[src/rtl/serial_stream_sched.sv]
// serial_stream_sched: round-robin word scheduler that
// serializes granted words MSB-first into a detector.
module serial_stream_sched #(
  parameter int WIDTH = 32,
  parameter int GAP   = 2
) (
  input  logic             clk,
  input  logic             rst,
  input  logic             req0_valid,
  input  logic [WIDTH-1:0] req0_data,
  output logic             req0_ready,
  input  logic             req1_valid,
  input  logic [WIDTH-1:0] req1_data,
  output logic             req1_ready,
  output logic             bit_out,
  output logic             det_rst,
  output logic             busy,
  output logic             grant_id,
  output logic             done
);

  localparam int BCW = $clog2(WIDTH);
  localparam int GCW = $clog2(GAP) + 1;

  typedef enum logic [1:0] {
    S_IDLE,
    S_GAP,
    S_SHIFT,
    S_DONE
  } state_t;

  state_t           state;
  state_t           state_n;
  logic [WIDTH-1:0] shreg;
  logic [WIDTH-1:0] shreg_n;
  logic [BCW-1:0]   bcnt;
  logic [BCW-1:0]   bcnt_n;
  logic [GCW-1:0]   gcnt;
  logic [GCW-1:0]   gcnt_n;
  logic             ptr;
  logic             ptr_n;
  logic             gid_n;
  logic             idle;
  logic             g0;
  logic             g1;
  logic             bit_n;
  logic             det_rst_n;
  logic             busy_n;
  logic             done_n;

  // Round-robin grant; a lone valid always wins,
  // ptr only breaks ties. Held off while in reset.
  always_comb begin
    idle       = rst && (state == S_IDLE);
    g0         = idle && req0_valid &&
                 (!req1_valid || !ptr);
    g1         = idle && req1_valid &&
                 (!req0_valid || ptr);
    req0_ready = g0;
    req1_ready = g1;
  end

  // Next-state, counters, shift register and the
  // values the registered outputs take next cycle.
  always_comb begin
    state_n = state;
    shreg_n = shreg;
    bcnt_n  = bcnt;
    gcnt_n  = gcnt;
    ptr_n   = ptr;
    gid_n   = grant_id;
    unique case (state)
      S_IDLE: begin
        if (g0 || g1) begin
          state_n = S_GAP;
          shreg_n = g1 ? req1_data : req0_data;
          gid_n   = g1;
          ptr_n   = ~g1;
          gcnt_n  = GCW'(GAP - 1);
        end
      end
      S_GAP: begin
        if (gcnt == '0) begin
          state_n = S_SHIFT;
          bcnt_n  = BCW'(WIDTH - 1);
        end else begin
          gcnt_n = gcnt - 1'b1;
        end
      end
      S_SHIFT: begin
        shreg_n = {shreg[WIDTH-2:0], 1'b0};
        if (bcnt == '0) begin
          state_n = S_DONE;
        end else begin
          bcnt_n = bcnt - 1'b1;
        end
      end
      S_DONE: begin
        state_n = S_IDLE;
      end
      default: begin
        state_n = S_IDLE;
      end
    endcase
    busy_n    = (state_n != S_IDLE);
    det_rst_n = (state_n == S_IDLE) ||
                (state_n == S_GAP);
    bit_n     = (state_n == S_SHIFT) &&
                shreg_n[WIDTH-1];
    done_n    = (state_n == S_DONE);
  end

  // State and registered outputs; reset discards
  // any in-flight word.
  always_ff @(posedge clk) begin
    if (!rst) begin
      state    <= S_IDLE;
      shreg    <= '0;
      bcnt     <= '0;
      gcnt     <= '0;
      ptr      <= 1'b0;
      grant_id <= 1'b0;
      bit_out  <= 1'b0;
      det_rst  <= 1'b1;
      busy     <= 1'b0;
      done     <= 1'b0;
    end else begin
      state    <= state_n;
      shreg    <= shreg_n;
      bcnt     <= bcnt_n;
      gcnt     <= gcnt_n;
      ptr      <= ptr_n;
      grant_id <= gid_n;
      bit_out  <= bit_n;
      det_rst  <= det_rst_n;
      busy     <= busy_n;
      done     <= done_n;
    end
  end

endmodule

[config.mk]
export PLATFORM = asap7
export DESIGN_NAME = serial_stream_sched
export DESIGN_NICKNAME = d
export VERILOG_FILES = /design/src/rtl/serial_stream_sched.sv
export SDC_FILE = /design/constraint.sdc
export NUM_CORES = 1
export LEC_CHECK = 0
export BUFFER_PORTS_ARGS = -buffer_cell BUFx4_ASAP7_75t_R
export CAP_MARGIN = 20
export CORE_MARGIN = 1
export CORE_UTILIZATION = 50
export CORNER = BC
export CTS_CLUSTER_SIZE = 28
export DETAILED_ROUTE_END_ITERATION = 10
export PLACE_DENSITY_LB_ADDON = 0.05
export RECOVER_POWER = 25
export SYNTH_ARGS = -nofsm -noshare
export SYNTH_HDL_FRONTEND = slang
export SYNTH_SLANG_ARGS = --single-unit
export TNS_END_PERCENT = 30
[constraint.sdc]
# times in ps, capacitances in fF
create_clock -name clk -period 190 [get_ports clk]
set_input_delay 38 -clock clk [delete_from_list [all_inputs] [get_ports clk]]
set_output_delay 38 -clock clk [all_outputs]
set_load 5 [all_outputs]
==> results.cfg, run 1 <==
[sta]
tightest_slew_ps = 72.3
fin_crit_sh_pct = 109
maxSlewHeadroom_pct = 77.4
tns_ps = -31.2
skew_ps = 5.09
setup_slack_ps = -16.6
hold_violations = 0
rsz0062_at_grt = yes
period_needed_ps = 207
timing.fmax_mhz = 4840
maxSlewViolCount = 0
setup_viol = 5
holdWs_ps = 23.8

[cells_and_area]
final_util_pct = 69.1
area_delta_synth_final_pct = 32.9
fillerInstances = 376
final_common_cell = BUFx4
num-nets-final = 421
drive_above_1_share_pct = 52.0
diodes = 0
fin_cells = 414
final_cell_mix = BUFx4 (72), INVx1 (49), DFFHQNx1 (47)

[synth]
synthCells = 272
netlist_area_um2 = 35.3
synth_area_leader_cell = DFFHQNx1
synthTopCellsByArea = DFFHQNx1 (39%), OA211x2 (13%), AO222x2 (12%), NAND2x1 (8.4%), INVx1 (6.2%)
ys_warn_count = 1
avgSynthCellArea_um2 = 0.130
synthDistinctLibCells = 24
synth_top_area_share_pct = 38.9
ys_seq_elements = 47
ys_seq_area_share_pct = 38.9
synth_nets = 340

[floorplanning]
ios = 75
die-width_um = 10.4
fp.dieH_um = 10.4
core_area_um2 = 67.8
start_util_pct = 52.0
die_area_um2 = 108
rows = 30

[hold_path]
min_path_type = input port to register
hold_depth = 3

[clocking]
cts_tree = built
h-tree-depth = 2
cts_buffers = 5
clock-sinks = 47
clock_latency_ps = 43
ctsHoldBuffers = 0
root_buffer = BUFx2
cts.path.max_buffers = 2
clk_pin_slew_worst_paths_ps = 34

[outcome]
violations = negative setup slack
status = complete, but fails checks

[pwr]
pwr-share-clk_pct = 20.1
p_seq_share_pct = 37.3
power_density_nw_per_um2 = 36300
p_sw_uw = 547
sw_frac_of_total_pct = 32.2
p_int_mw = 1.15
ir_worst_vdd_mv = 10.9
leakage_nw = 30.7
power_frac_comb_pct = 42.7
p_total_mw = 1.70

[global_route]
grt_overflow = 0
grt_max_degree = 47
grt_pass1_wl_mm = 1.25
grt_pass1_vias = 2832
gr-usage-all-layers_pct = 8.76
use_m4_pct = 3.40
gr-usage-m3_pct = 16.6
top_usage_layer = M2
grt.m2_usage_pct = 19.5

[place]
place_hpwl_um = 536
gp_congestion = 0.531
dp_cells = 401
place.port_buffers = 74

[worst_setup_path]
cp-end-kind = output pin
arrival_ps = 169
worstPathMaxFanout = 3
cp-start-kind = register
critPathKind = register to output pin
reg2regPathDepth = 6
cp.required_ps = 152

[routing]
vias = 2907
wirelength_um = 762
drt_first_pass_iters = 3
drc = 0
via_per_inst = 7.02
ant_nets = 0
drt_iter0_drc = 96
wl_per_cell_um = 1.84

[run]
maxCapViolations = 0
-- synthesized netlist by cell type --
cell,n
INVx1,50
DFFHQNx1,47
OA211x2,39
NAND2x1,34
AO222x2,25
BUFx2,16
AO21x1,12
AO32x1,7
OA21x2,7
AND3x1,5
AND4x1,5
BUFx6f,4
AND2x2,3
AOI21x1,3
BUFx3,3
OR4x1,3
OAI21x1,2
AND3x2,1
AND5x1,1
BUFx4f,1
NAND3x1,1
NOR2x1,1
OR3x1,1
OR5x1,1
-- cells by family after synthesis --
| family | after synthesis | share of synthesized area [%] |
|---|---|---|
| AO/OA/AOI/OAI | 95 | 34.3 |
| buffers and inverters | 74 | 12.2 |
| AND/OR/NAND/NOR | 56 | 14.6 |
| flip-flops | 47 | 38.9 |
-- stage by stage --
stage | setup slack, ps | area (um2)
detailed placement | 3.05 | 44.5
floorplan | 10.0 | 35.3
finish | -16.6 | 46.9
global placement | 3.33 | 44.5
global route | -22.4 | 46.9
CTS | -21.9 | 46.6
-- flip-flops by register name, indices dropped and copies added (netlist names) --
register	flops
bcnt	5
bit_out	1
busy	1
det_rst	1
done	1
gcnt	2
grant_id	1
ptr	1
shreg	32
state	2
-- worst max-delay path: stages (launching register included) --
cell and delay, ps:
DFFHQNx1 45, AND3x4 23, OA211x2 28, BUFx6f 14, BUFx6f 14
-- layer usage --
layer  share of wire (%)  wire length (um)
M2                    38               291
M7                     0                 0
M5                   5.1                39
M4                    10                76
M3                    47               355
M6                     0                 0
-- final cells by class --
type	instances	area, um2	area share, %
repair buffers	98	10.2	21.8
well taps	60	1.75	3.73
clock buffers	8	1.47	3.14
flip-flops and latches	47	13.7	29.2
multi-input cells	151	17.5	37.3
inverters	50	2.22	4.73
-- worst paths after layout --
check               start          to  slack, ps
max              state[0]  req0_ready        -17
max reg2reg      state[0]   shreg[21]         -3
min          req0_data[0]    shreg[0]         24
min reg2reg      shreg[0]    shreg[0]         48
-- repair_timing --
item	in CTS	in global routing
pin swaps	2	3
resized for setup	5	5
endpoints found under the setup margin	2	29
setup buffers	4	2
cloned	0	0
-- power groups by stage --
stage | Sequential (mW) | Clock (mW) | Combinational (mW)
floorplan | 0.648 | 0 | 0.554
global placement | 0.648 | 0 | 0.691
detailed placement | 0.647 | 0 | 0.698
CTS | 0.634 | 0.344 | 0.717
global route | 0.640 | 0.354 | 0.758
finish | 0.634 | 0.341 | 0.726
Power figures use the tool's default switching activity.
==> inputs of run 2 (changes only) <==
Settings changed: ABC_AREA set to 1, PLACE_DENSITY set to 0.77, PLACE_DENSITY_LB_ADDON 0.05 to not set.
==> run 2 against run 1 <==
The run still ends with negative setup slack unresolved. Cell count is 27% higher. Power up 19%. Clock power about the same. Critical path depth increased by 1. Non-clock buffer count rose by 20. Flip-flop and latch count stayed put. Clock skew is 0.14 ps lower. Clock-buffer cell count unchanged. Global-route usage down 0.52 points. Final area increased by 22%.
==> results.cfg, run 2 <==
[cells_and_area]
num-nets-final = 527
top_register = shreg
final_util_pct = 70.3
fin_area_um2 = 57.2
diodes = 0
drive_above_1_share_pct = 38.7
reg.largest.list = shreg x32, bcnt x5
final_common_cell = BUFx4
final_cell_mix = BUFx4 (72), NAND2x1 (63), DFFHQNx1 (45)
fin_cells = 526
area_delta_synth_final_pct = 35.8
ff_latch_area_um2 = 13.7
largest_reg_flops = 32
fillerInstances = 437
multiInputGateArea_um2 = 24.7

[sta]
fin_crit_sh_pct = 106
maxSlewHeadroom_pct = 80.4
setup_slack_ps = -10.6
tightest_slew_ps = 62.8
tns_ps = -27.1
maxSlewViolCount = 0
skew_ps = 4.94
period_needed_ps = 201
hold_violations = 0
holdWs_ps = 12.2
setup_viol = 13
timing.fmax_mhz = 4980
rsz0062_at_grt = yes

[synth]
synth_top_area_share_pct = 32.6
synthTopCellsByArea = DFFHQNx1 (33%), NAND2x1 (13%), AOI21x1 (11%), OAI21x1 (9.4%), NOR2x1 (8.3%)
synth_most_common_cell = NAND2x1
ys_seq_area_share_pct = 32.6
ys_seq_elements = 47
synthDistinctLibCells = 23
synthCells = 352
ys_warn_count = 1
async_flop_share_pct = 0
ys.flop_type = DFFHQNx1
avgSynthCellArea_um2 = 0.120
ys_top_cells_by_count = NAND2x1 (64), DFFHQNx1 (47), INVx1 (47), AOI21x1 (40), NOR2x1 (40)
synth_area_leader_cell = DFFHQNx1
synth_nets = 420
netlist_area_um2 = 42.1

[clocking]
clock-sinks = 47
h-tree-depth = 2
root_buffer = BUFx2
cts_buffers = 5
cts_tree = built
ctsHoldBuffers = 0
clk_pin_slew_worst_paths_ps = 35
cts.path.max_buffers = 2
clock_latency_ps = 43

[routing]
wirelength_um = 837
vias = 3181
wl_m3_um = 404
ant_nets = 0
drt-m2-wl_um = 304
drt_first_pass_iters = 2
drc = 0
via_per_inst = 6.05
m4_length_um = 77
wl_per_cell_um = 1.59
drt_iter0_drc = 59

[worst_setup_path]
cp.required_ps = 152
path_cells = NAND2x1 -> NOR2x1 -> NAND2x1 -> INVx2 -> BUFx6f
cp-start-kind = register
crit_top_cell = NAND2x1
critPathKind = register to output pin
arrival_ps = 163
worstPathMaxFanout = 3
cp-end-kind = output pin
max_stage_delay_ps = 53
cp_slowest_cell = DFFHQNx2

[global_route]
gr-usage-all-layers_pct = 8.25
grt_pass1_vias = 3240
grt_overflow = 0
grt_max_degree = 37
grt_pass1_wl_mm = 1.34

[outcome]
violations = negative setup slack
status = complete, but fails checks

[place]
dpl_cell_area_um2 = 52.4
gp_congestion = 0.562
place_ws_ps = 4.69
dp_cells = 496
place.port_buffers = 74
place_hpwl_um = 614

[floorplanning]
die_area_um2 = 125
die-width_um = 11.2
rows = 33
ios = 75
core_area_um2 = 81.3
start_util_pct = 51.8
fp.dieH_um = 11.2

[pwr]
ir_worst_vdd_mv = 10.5
leakage_nw = 38.2
power_density_nw_per_um2 = 35400
p_total_mw = 2.02

[run]
maxCapViolations = 0

[hold_path]
min_path_type = input port to register
## run 2: cell count changes after synthesis, sizes merged, moves of 3 or more
cell    delta
NAND2     +33
BUF        -6
AO222     -25
AOI21     +37
OAI21     +32
OA211     -37
AOI221     +5
OR4        -3
AND4       -5
NOR2      +40
OA21      +19
AO32       -7
## run 2: kinds of logic (layout without fill, tap and decap cells)
kind of cell           count (synthesis)  count (layout)  synth area share [%]
flip-flops                            47              47                  32.6
AO/OA/AOI/OAI                        119             119                  32.3
buffers and inverters                 69             177                  9.63
AND/OR/NAND/NOR                      117             117                  25.5
## run 2: path summary, 6_finish.rpt
kind / startpoint / to / slack, ps / depth (start not counted)
worst max-delay path: state[0] / req0_ready / -11 / 5
worst min-delay path: req0_data[27] / shreg[27] / 12 / 3
worst max register to register: state[0] / shreg[19] / -2 / 8
worst min register to register: bcnt[2] / bcnt[2] / 41 / 1
## run 2: cell type report
class                           instances  area share, %
Tap cell                               66           3.37
Inverter                               51           4.28
Timing Repair Buffer                  118           22.5
Clock buffer                            8           2.58
Multi-Input combinational cell        236           43.2
Sequential cell                        47           24.0
## run 2: what timing repair did
item                                   CTS  global route
cloned                                   1             7
gates resized for setup                 15            24
setup buffers                            8             6
setup endpoints to repair               16            31
pin swaps                                7             7
endpoints found under the hold margin    0             0
## run 2: critical path: cells and delay by family (launching register included)
family	cells	cell delay [ps]
buffers and inverters	2	23
AND/OR/NAND/NOR	3	41
flip-flops	1	53
## run 2: power by group
group          switching [mW]  internal (mW)  total (mW)
combinational           0.616          0.488        1.10
sequential             0.0418          0.533       0.575
clock                   0.131          0.212       0.343
## run 2: routing by layer
layer	vias to the layer above	GRT usage (%)	share of wire, %
M6	0	0	0
M3	159	16.8	48
M2	1634	17.0	36
M4	52	3.05	9.2
M5	0	3.51	6.1
M1	1336	-	-
M7	-	0	0
==> inputs of run 3 (changes only) <==
==> constraint.sdc (replaced) <==
# times in ps, capacitances in fF
create_clock -name clk -period 190 [get_ports clk]
set_input_delay 19 -clock clk [delete_from_list [all_inputs] [get_ports clk]]
set_output_delay 19 -clock clk [all_outputs]
set_load 5 [all_outputs]
==> run 3 against run 2 <==
The run still ends with negative setup slack unresolved. Register-to-register slack improved by 2 ps. Die area unchanged. Clock skew decreased by 0.38 ps. Cell count increased by 1.3%. Power decreased by 5.6%. Combinational power about the same. Via count decreased by 0.16%. Wire length decreased by 1.8%. Worst hold slack got worse by 7.3 ps. Sequential share of layout area increased by 0.092 points. Flip-flop and latch count unchanged. Critical path type is now register to register. Critical endpoint is now shreg[22]. Highest routed layer unchanged.
==> results.cfg, run 3 (synthesized netlist as in run 2, its figures left out) <==
[run]
maxCapViolations = 0

[global_route]
top_usage_layer = M2
grt_pass1_vias = 3344
grt_overflow = 0
gr-usage-all-layers_pct = 8.51
grt_pass1_wl_mm = 1.39
grt.m2_usage_pct = 17.8
use_m4_pct = 3.34
gr-usage-m3_pct = 17.3
grt_max_degree = 37

[worst_setup_path]
arrival_ps = 220
cp-end-kind = register
cp.required_ps = 219
max_stage_delay_ps = 55
worstPathMaxFanout = 26
rr_endpoint = shreg[22]
path_buf_inv = 3
cp_top_family = flip-flops
r2r_start = state[0]
critPathKind = register to register
reg2reg_slack_ps = -0.9
path_cells = BUFx6f -> NAND3x2 -> NOR2x2 -> BUFx6f -> BUFx10 -> OAI21x1 -> OA21x2 -> AOI21x1
crit_top_cell = BUFx6f
reg2regPathDepth = 8
cp-start-kind = register
cp_slowest_cell = DFFHQNx2

[sta]
setup_slack_ps = -0.882
hold_violations = 0
maxSlewHeadroom_pct = 63.6
skew_ps = 4.56
setup_viol = 7
tns_ps = -3.00
rsz0062_at_grt = yes
period_needed_ps = 191
maxSlewViolCount = 0
fin_crit_sh_pct = 100
tightest_slew_ps = 117
timing.fmax_mhz = 5240

[floorplanning]
die_area_um2 = 125
rows = 33
fp.dieH_um = 11.2
core_area_um2 = 81.3
ios = 75
start_util_pct = 51.8
die-width_um = 11.2

[cells_and_area]
fin_area_um2 = 56.9
reg.largest.list = shreg x32, bcnt x5
final_common_cell = BUFx4
area_delta_synth_final_pct = 35.3
largest_reg_flops = 32
fin_cells = 533
top_register = shreg
final_util_pct = 70.0
final_cell_mix = BUFx4 (72), NAND2x1 (61), DFFHQNx1 (45)
num-nets-final = 534
diodes = 0
drive_above_1_share_pct = 39.8

[pwr]
power_density_nw_per_um2 = 33500
leakage_nw = 37.8
ir_worst_vdd_mv = 9.92

[clocking]
clk_pin_slew_worst_paths_ps = 32
clock-sinks = 47
cts_tree = built
cts.path.max_buffers = 2
h-tree-depth = 2
root_buffer = BUFx2
cts_buffers = 5
clock_latency_ps = 42

[routing]
wirelength_um = 822
via_per_inst = 5.96
vias = 3176
drc = 0
ant_nets = 0
drt_first_pass_iters = 3
drt_iter0_drc = 28
wl_per_cell_um = 1.54

[place]
gp_congestion = 0.550
dp_cells = 497
place_hpwl_um = 618
place.port_buffers = 74
dpl_cell_area_um2 = 52.3

[outcome]
violations = negative setup slack
status = complete, but fails checks

[hold_path]
hold_end = shreg[0]
hold_depth = 4
min_path_type = input port to register
hold_path_startpoint = req0_data[0]
[run 3: through the flow]
stage	power [mW]	hold slack, ps	setup slack [ps]
3_3_place_gp	1.53	39.3	4.07
6_report	1.91	4.95	-0.882
4_1_cts	1.86	4.91	-1.12
2_1_floorplan	1.35	23.0	0.404
3_5_place_dp	1.54	40.1	2.67
5_1_grt	1.98	4.35	-5.56
[run 3: worst reg2reg max path, stage delays in order, from the launching register on]
cell and delay [ps]:
DFFHQNx2 55, BUFx6f 17, NAND3x2 8, NOR2x2 11, BUFx6f 16, BUFx10 21, OAI21x1 23, OA21x2 18
AOI21x1 8
[run 3: how the worst max path moves through the flow]
stage | cells past startpoint | endpoint | start | slack [ps]
6_report | 8 | shreg[22] | state[0] | -0.9
5_1_grt | 9 | shreg[31] | state[0] | -6
2_1_floorplan | 8 | shreg[10] | state[1] | 0.4
3_5_place_dp | 8 | bcnt[0] | state[1] | 3
4_1_cts | 9 | shreg[6] | state[0] | -1
3_3_place_gp | 8 | bcnt[0] | state[1] | 4
[run 3: layout make-up]
cell class                 instances  area, um2
multi-input combinational        236       24.8
fill                             431       24.4
clock inverter                     1     0.0729
inverter                          51       2.46
tap                               66       1.92
clock buffer                       7      0.714
sequential                        47       13.7
timing repair buffer             125       13.2
[run 3: timing repair]
action | 4_1_cts | 5_1_grt
setup endpoints to repair | 19 | 34
pin swaps | 9 | 5
endpoints found under the hold margin | 7 | 0
cloned | 1 | 0
setup buffers | 13 | 2
hold buffers | 12 | 0
resized for setup | 18 | 19
[run 3: where the power goes]
part	internal [mW]	switching, mW	leakage, nW	total (mW)
logic	0.501	0.617	29.5	1.12
clock network	0.0874	0.123	0.582	0.211
registers	0.533	0.0475	7.72	0.581
total	1.12	0.788	37.8	1.91
[run 3: metal layers]
layer  vias to the layer above  wire length, um
M2                        1626              290
M6                           0                0
M3                         145              406
M7                           -                0
M4                          55               77
M5                           0               48
M1                        1350                -
